[src/rtl/hss_dwt_pkg.sv]
// Shared types and constants for the DWT coefficient collector.
package hss_dwt_pkg;

  localparam int DATA_W       = 32;
  localparam int ENERGY_SHIFT = 14;

  typedef enum logic [1:0] {
    IDLE    = 2'd0,
    COLLECT = 2'd1,
    DONE    = 2'd2
  } state_e;

endpackage

[src/rtl/hss_sync_fifo.sv]
// Synchronous first-word fall-through FIFO. The head is read combinationally
// from the registered array; it reads as zero while the FIFO is empty.
// A push into a full FIFO is taken only when a pop happens in the same cycle.
module hss_sync_fifo #(
  parameter int W     = 64,
  parameter int DEPTH = 32
) (
  input  logic         CLK,
  input  logic         RST,
  input  logic         push_i,
  input  logic [W-1:0] din_i,
  input  logic         pop_i,
  output logic         full_o,
  output logic         empty_o,
  output logic [W-1:0] head_o
);

  localparam int AW = $clog2(DEPTH);

  logic [W-1:0]  mem_q [DEPTH];
  logic [AW-1:0] wr_ptr_q, rd_ptr_q;
  logic [AW:0]   count_q;
  logic          do_push, do_pop;

  assign empty_o = (count_q == '0);
  assign full_o  = (count_q == (AW+1)'(DEPTH));
  assign do_pop  = pop_i & ~empty_o;
  assign do_push = push_i & (~full_o | do_pop);
  assign head_o  = empty_o ? '0 : mem_q[rd_ptr_q];

  // Storage array; left unreset, the empty flag masks stale contents.
  always_ff @(posedge CLK) begin
    if (do_push) mem_q[wr_ptr_q] <= din_i;
  end

  // Pointers and occupancy count.
  always_ff @(posedge CLK) begin
    if (RST) begin
      wr_ptr_q <= '0;
      rd_ptr_q <= '0;
      count_q  <= '0;
    end else begin
      if (do_push) wr_ptr_q <= wr_ptr_q + AW'(1);
      if (do_pop)  rd_ptr_q <= rd_ptr_q + AW'(1);
      case ({do_push, do_pop})
        2'b10:   count_q <= count_q + (AW+1)'(1);
        2'b01:   count_q <= count_q - (AW+1)'(1);
        default: count_q <= count_q;
      endcase
    end
  end

endmodule

[src/rtl/dwt_coeff_collector.sv]
// Collects decimated {hi,lo} DWT coefficient pairs into a FIFO for one frame.
// Optional detail-energy accumulator enabled by defining DWT_ENERGY_ACC_EN.
//
// state   | meaning
// IDLE    | waiting for start, in_valid ignored
// COLLECT | counting pairs and pushing them to the FIFO
// DONE    | frame complete, FIFO draining, in_valid ignored
module dwt_coeff_collector #(
  parameter int DATA_W = hss_dwt_pkg::DATA_W,
  parameter int DEPTH  = 32,
  parameter int CNT_W  = 16
) (
  input  logic                CLK,
  input  logic                RST,
  input  logic                start,
  input  logic [CNT_W-1:0]    frame_len,
  input  logic                in_valid,
  input  logic [DATA_W-1:0]   lo_data,
  input  logic [DATA_W-1:0]   hi_data,
  output logic                rd_valid,
  input  logic                rd_ready,
  output logic [2*DATA_W-1:0] rd_data,
  output logic                busy,
  output logic                done,
  output logic                overflow,
  output logic [CNT_W-1:0]    pair_cnt,
  output logic [63:0]         energy
);

  import hss_dwt_pkg::*;

  state_e           state_q, state_d;
  logic [CNT_W-1:0] len_q, len_d;
  logic [CNT_W-1:0] cnt_q, cnt_d;
  logic             done_q, done_d;
  logic             ovf_q, ovf_d;
  logic             fifo_full, fifo_empty;
  logic             take, pop, drop;

  // A pending strobe in the same cycle as start belongs to the abandoned frame.
  assign take = (state_q == COLLECT) & in_valid & ~start;
  assign pop  = rd_valid & rd_ready;
  assign drop = take & fifo_full & ~pop;

  hss_sync_fifo #(
    .W     (2*DATA_W),
    .DEPTH (DEPTH)
  ) u_fifo (
    .CLK     (CLK),
    .RST     (RST),
    .push_i  (take),
    .din_i   ({hi_data, lo_data}),
    .pop_i   (pop),
    .full_o  (fifo_full),
    .empty_o (fifo_empty),
    .head_o  (rd_data)
  );

  assign rd_valid = ~fifo_empty;
  assign busy     = (state_q == COLLECT);
  assign done     = done_q;
  assign overflow = ovf_q;
  assign pair_cnt = cnt_q;

  // Next state, frame counters and sticky flags.
  always_comb begin
    state_d = state_q;
    len_d   = len_q;
    cnt_d   = cnt_q;
    done_d  = done_q;
    ovf_d   = ovf_q;
    if (start) begin
      state_d = COLLECT;
      len_d   = (frame_len == '0) ? CNT_W'(1) : frame_len;
      cnt_d   = '0;
      done_d  = 1'b0;
      ovf_d   = 1'b0;
    end else if (take) begin
      cnt_d = cnt_q + CNT_W'(1);
      if (drop) ovf_d = 1'b1;
      if (cnt_d == len_q) begin
        state_d = DONE;
        done_d  = 1'b1;
      end
    end
  end

  // State and counter registers.
  always_ff @(posedge CLK) begin
    if (RST) begin
      state_q <= IDLE;
      len_q   <= '0;
      cnt_q   <= '0;
      done_q  <= 1'b0;
      ovf_q   <= 1'b0;
    end else begin
      state_q <= state_d;
      len_q   <= len_d;
      cnt_q   <= cnt_d;
      done_q  <= done_d;
      ovf_q   <= ovf_d;
    end
  end

`ifdef DWT_ENERGY_ACC_EN
  logic [63:0] hi_ext, hi_sq, energy_inc, energy_q, energy_d;
  logic [64:0] energy_sum;

  assign hi_ext     = {{(64-DATA_W){hi_data[DATA_W-1]}}, hi_data};
  assign hi_sq      = 64'($signed(hi_ext) * $signed(hi_ext));
  assign energy_inc = hi_sq >> ENERGY_SHIFT;
  assign energy_sum = {1'b0, energy_q} + {1'b0, energy_inc};

  // Saturating accumulate on every counted pair, dropped ones included.
  always_comb begin
    energy_d = energy_q;
    if (start)     energy_d = '0;
    else if (take) energy_d = energy_sum[64] ? '1 : energy_sum[63:0];
  end

  // Energy register.
  always_ff @(posedge CLK) begin
    if (RST) energy_q <= '0;
    else     energy_q <= energy_d;
  end

  assign energy = energy_q;
`else
  assign energy = 64'h0;
`endif

endmodule

[config.mk]
export PLATFORM = ihp-sg13g2
export DESIGN_NAME = dwt_coeff_collector
export DESIGN_NICKNAME = d
export VERILOG_FILES = /design/src/rtl/hss_dwt_pkg.sv /design/src/rtl/hss_sync_fifo.sv /design/src/rtl/dwt_coeff_collector.sv
export SDC_FILE = /design/constraint.sdc
export NUM_CORES = 2
export LEC_CHECK = 0
export ABC_AREA = 1
export BUFFER_PORTS_ARGS = -buffer_cell sg13g2_buf_2
export CORE_MARGIN = 24
export CORE_UTILIZATION = 63
export CTS_BUF_LIST = sg13g2_buf_4
export DETAILED_ROUTE_END_ITERATION = 8
export PLACE_DENSITY = 0.82
export SYNTH_ARGS = -nofsm -noshare
export SYNTH_HDL_FRONTEND = slang
export SYNTH_SLANG_ARGS = --single-unit
[constraint.sdc]
create_clock -name CLK -period 2.06 [get_ports CLK]
set_input_delay 0.309 -clock CLK [delete_from_list [all_inputs] [get_ports CLK]]
set_output_delay 0.309 -clock CLK [all_outputs]
set_load 0.05 [all_outputs]
== Yosys cells after proc, flatten, opt, wreduce, memory -nomap -nowiden ==
Memory sizes are Yosys's and may differ from the RTL's. A register that Yosys moved wholly into a read port is not among the register bits.
Index checks and enable logic that the tools add are counted.

* Muxes and demuxes: 10
* Bitwise operators: 12
* $add $sub $neg: 5
* Reduce and logical (&&, ||, !) cells: 9
* Equality and inequality tests: 5

{| class="wikitable"
|+ Operators with widths
! kind !! number
|-
| $mux W64 || 1
|-
| $add A16 B1 Y16 const B || 1
|-
| $eq A16 B16 Y1 || 1
|-
| $logic_not A16 Y1 || 1
|-
| $mux W16 || 1
|-
| $pmux W6 S2 || 1
|-
| $add A5 B1 Y5 const B || 2
|-
| $mux W5 || 2
|-
| $and A1 B1 Y1 || 7
|-
| $add A6 B1 Y6 const B || 1
|-
| $eq A6 B6 Y1 const B || 1
|-
| $logic_not A6 Y1 || 1
|-
| $reduce_and A2 Y1 || 3
|-
| $reduce_bool A2 Y1 || 3
|-
| $sub A6 B1 Y6 const B || 1
|-
| $mux W1 || 5
|-
| $eq A2 B1 Y1 const B || 2
|-
| $not A1 Y1 || 4
|-
| $eq A2 B2 Y1 const B || 1
|-
| $reduce_or A2 Y1 || 1
|-
| $or A1 B1 Y1 || 1
|}

* Output and inout port bits: 148
* Bits of input ports: 85
* Logic and storage cells: 50
* Register bits: 51
* Memories: 1
* Memory bits (writable): 2048

{| class="wikitable"
|+ Memories
! memory !! depth !! width !! rd ports !! clocked after Yosys merged registers in !! write ports !! RTL line !! source
|-
| u_fifo.mem_q || 32 || 64 || 1 || 1 || 1 || hss_sync_fifo.sv:20 || <nowiki>logic [W-1:0] mem_q [DEPTH];</nowiki>
|}

== Logic depth before layout (Yosys ltp) ==
* Depth after elaboration: 8
* Gate-level depth with buffers: 20

== Hierarchy ==
Synthesis repeated with hierarchy kept, for this count alone.

* Cell total of the unflattened synthesis: 11639
* Area total of the unflattened synthesis: 191302.5 um^2

{| class="wikitable"
|+ By module, submodules not included
! module !! sequential area each (um^2) !! area an instance (um^2) !! cells each !! instances
|-
| hss_sync_fifo || 101357.8 || 187211.1 || 11310 || 1
|-
| dwt_coeff_collector || 1714.6 || 4091.5 || 329 || 1
|}

== Worst setup path after synthesis ==
No wires, ideal clock.

* Path type: reg-to-output
* Start: register with a tool-made name
* End: output rd_data[9]
* Cell stages (with the launch flop): 12
* Setup slack: 0.091 ns
* Buffers on the path: 5
* Data arrival time: 1.660 ns
* Cell sequence: dfrbpq_1 buf_1 inv_1 buf_2 buf_2 buf_1 buf_1 nand2_1 a221oi_1 nor3_1 or2_1 a221oi_1

{| class="wikitable"
|+ RTL lines
! what !! RTL line !! source
|-
| to (decl) || dwt_coeff_collector.sv:22 || <nowiki>output logic [2*DATA_W-1:0] rd_data,</nowiki>
|}

==> flow_summary_export.csv <==
group,metric,value,unit
floorplan,die_w,588,um
placement,place_hpwl,349000,um
placement,gp_congestion,0.523,
global_routing,antenna_found_initial,4,
power,p_leak,5380,nW
layout,multi_input_area,67800,sq um
cts,numCtsBuffers,442,
synth,yosys-top-cells-area,"dfrbpq_1 56%, o21ai_1 13%, nand2_1 9.5%, a21oi_1 4.3%, nand3_1 3.6%",
global_routing,grt-ovfl-total,0,
drt,wl_per_cell,32.0,um
timing,finalWorstSetupSlack,-0.904,ns
synth,syn-mean-instance-area,15.8,sq um
worst_hold_path,hp-start,"hi_data[19]",
synth,syn_area,184000,sq um
cts,clkLatencyLatePin,0.75,ns
drt,wl_metal4,59100,um
drt,drt_pass1_iterations,6,
critical_path,r2r_slack,-0.17,ns
synth,seq_area_frac_synth,0.560,
layout,n_antenna_cell,0,
critical_path,rr_endpoint,"state_q[0]",
layout,area_growth,27.3,%
floorplan,row_count,142,
global_routing,grt_pass1_vias,94200,
cts,cts_max_level,6,
synth,ys_types,33,
floorplan,initial_utilization,0.634,
critical_path,startpoint_type,"flop",
timing,fin_hold_ws,0.206,ns
floorplan,die-area,346000,sq um
drt,viasPerCell,6.42,
drt,route.detailed.drc,0,
timing,fin_crit_sh,1.44,
timing,final-setup-viol-count,109,
timing,hold_viol,0,
timing,fmax,337,MHz
layout,final_layout_size_suffix_gt1_frac,0.143,
drt,wl_metal3,211000,um
drt,route.vias.total,101000,
worst_hold_path,worstHoldEndpoint,"u_fifo.mem_q[27][51]",
global_routing,grt_usage,0.174,
critical_path,cp.arrival,2.65,ns
layout,final_cells,15700,
synth,ys.flop_type,"dfrbpq_1",
floorplan,die_h,588,um
drt,routed_wl,503000,um
timing,finalClockSkew,0.0329,ns
timing,fanout_violations,1,
drt,drtIter0Drc,9367,
cts,cts_buffer_depth,4,
synth,synth_largest_area_cell,"dfrbpq_1",
critical_path,cp-end-kind,"primary output",
placement,pre_cts_ws,-0.499,ns
timing,worst_pin_slew,0.633,ns
layout,n_fill_cell,10100,
worst_hold_path,holdPathStages,4,
critical_path,setup.worst_path.class,"reg2out",
drt,drt-metal2-wl,231000,um
timing,layout_min_cycle_time,2.96,ns
floorplan,fp.coreArea,290000,sq um
placement,dp.cells,14800,
cts,clk_pin_slew,0.05,ns
critical_path,critPathMaxFanout,7,
layout,fin_util,0.808,
global_routing,grt_first_pass_wirelength,718000,um
cts,cts_sinks,2104,
drt,top_layer,"Metal5",
timing,drv_slew,0,
global_routing,grt_max_degree,17,
floorplan,nWellTaps,0,
synth,synth_cells,11700,
status,violations,"max-fanout violations, negative setup slack",
power,pwr_density_cell,402,nW/um^2
floorplan,pin_count,233,
critical_path,rr_startpoint,"pair_cnt[0]",
placement,io_buffers,168,
synth,synth_warnings,1,
timing,setup_tns,-43.52,ns
power,vdd_drop_max,23.6,mV
layout,seqCellArea,103000,sq um
status,status,"finished with violations",
cts,cts_root_buffer,"buf_4",
critical_path,reg2reg_depth,14,
timing,max_slew_margin,0.748,
run,drv_cap,0,
cts,cts_tree,"built",
critical_path,cp_data_required_time,1.75,ns
synth,ys_ff_latch,2104,
drt,postRouteAntennaNets,0,
timing,rsz0062_at_grt,"true",
worst_hold_path,min_path_type,"in2reg",
synth,synth_top_area_share,0.560,
layout,nets,15600,
==> synthesized netlist by cell type, types with 4 or more instances <==
master	n
o21ai_1	2679
inv_1	625
a22oi_1	60
dfrbpq_1	2104
mux2_1	35
a221oi_1	103
buf_4	127
and2_1	49
buf_2	341
nor3_1	78
nand3_1	728
xnor2_1	13
nor2b_1	23
nand2_1	2397
a21oi_1	871
a21o_1	43
nor2_1	57
buf_8	15
nand2b_1	517
nand4_1	4
or2_1	8
and3_1	9
buf_1	756
==> how the worst max path moves through the flow <==
stage             endpoint  cells after the start  startpoint
3_3_place_gp   rd_data[61]                     13        flop
3_5_place_dp    rd_data[0]                     14        flop
5_1_grt        rd_data[30]                     11        flop
6_report        rd_data[6]                      8        flop
2_1_floorplan   rd_data[9]                     11        flop
4_1_cts        rd_data[30]                     11        flop
==> per-stage QoR <==
stage                     instance area, sq um  total power, mW
after floorplan                         200000             63.9
after global placement                  214000             69.8
after detailed placement                214000             70.1
after CTS                               232000             91.8
after global routing                    234000             96.2
final                                   234000             94.0
==> worst max-delay path: stages, from the launching register on <==
cell	delay [ns]
dfrbpq_1	0.24
buf_4	0.18
buf_8	0.12
buf_4	0.14
buf_1	0.11
nand3_1	0.17
a221oi_1	0.58
buf_4	0.28
buf_16	0.09
==> routing by layer <==
layer	global-route usage	vias up
Metal2	0.416	47300
Metal4	0.0235	164
Metal1	-	46300
Metal5	0.000720	-
Metal3	0.271	7268
==> sequential cells by signal, summed over array words and instances, names as in the netlist, named ones only <==
| name | cells |
|---|---|
| len_q | 16 |
| pair_cnt | 16 |
| done | 1 |
| overflow | 1 |
| u_fifo.wr_ptr_q | 5 |
| state_q | 1 |
| u_fifo.mem_q | 2048 |
| u_fifo.count_q | 6 |
| u_fifo.rd_ptr_q | 5 |
==> cell usage in the layout (no fill, tap or decap), drive strengths merged <==
master,n
buf,2815
o21ai,2679
nand2,2399
tiehi,2104
dfrbpq,2104
a21oi,872
inv,845
nand3,728
nand2b,517
dlygate4sd3,106
a221oi,103
nor3,81
tielo,64
a22oi,60
nor2,58
and2,49
a21o,43
mux2,35
nor2b,23
xnor2,13
and3,9
or2,8
nand4,4
nand3b,3
nor4,3
xor2,3
==> power breakdown <==
group	internal [mW]	switching (mW)
combinational	8.25	10.1
sequential	55.9	0.296
clock	8.70	10.7
==> kinds of logic after synthesis <==
logic type | share of synthesized area
AO/OA/AOI/OAI | 0.190
XOR/XNOR | 0.00126
buffers and inverters | 0.0771
flip-flops | 0.560
multiplexers | 0.00345
other | 0.0000789
AND/OR/NAND/NOR | 0.168
==> repair_timing <==
item	CTS	global route
pin swaps	248	226
gates resized for setup	848	279
hold buffers	105	1
endpoints found under the hold margin	599	3
setup buffers	73	60
endpoints found under the setup margin	67	1050
==> area by class of cell <==
| cell class | count | share of cell area |
|---|---|---|
| clock inverters | 219 | 0.00569 |
| tie cells | 2168 | 0.0672 |
| inverters | 626 | 0.0147 |
| multi-input cells | 7690 | 0.290 |
| repair buffers | 2456 | 0.153 |
| clock buffers | 465 | 0.0288 |
| flip-flops and latches | 2104 | 0.440 |
(Power assumes the default switching activity.)
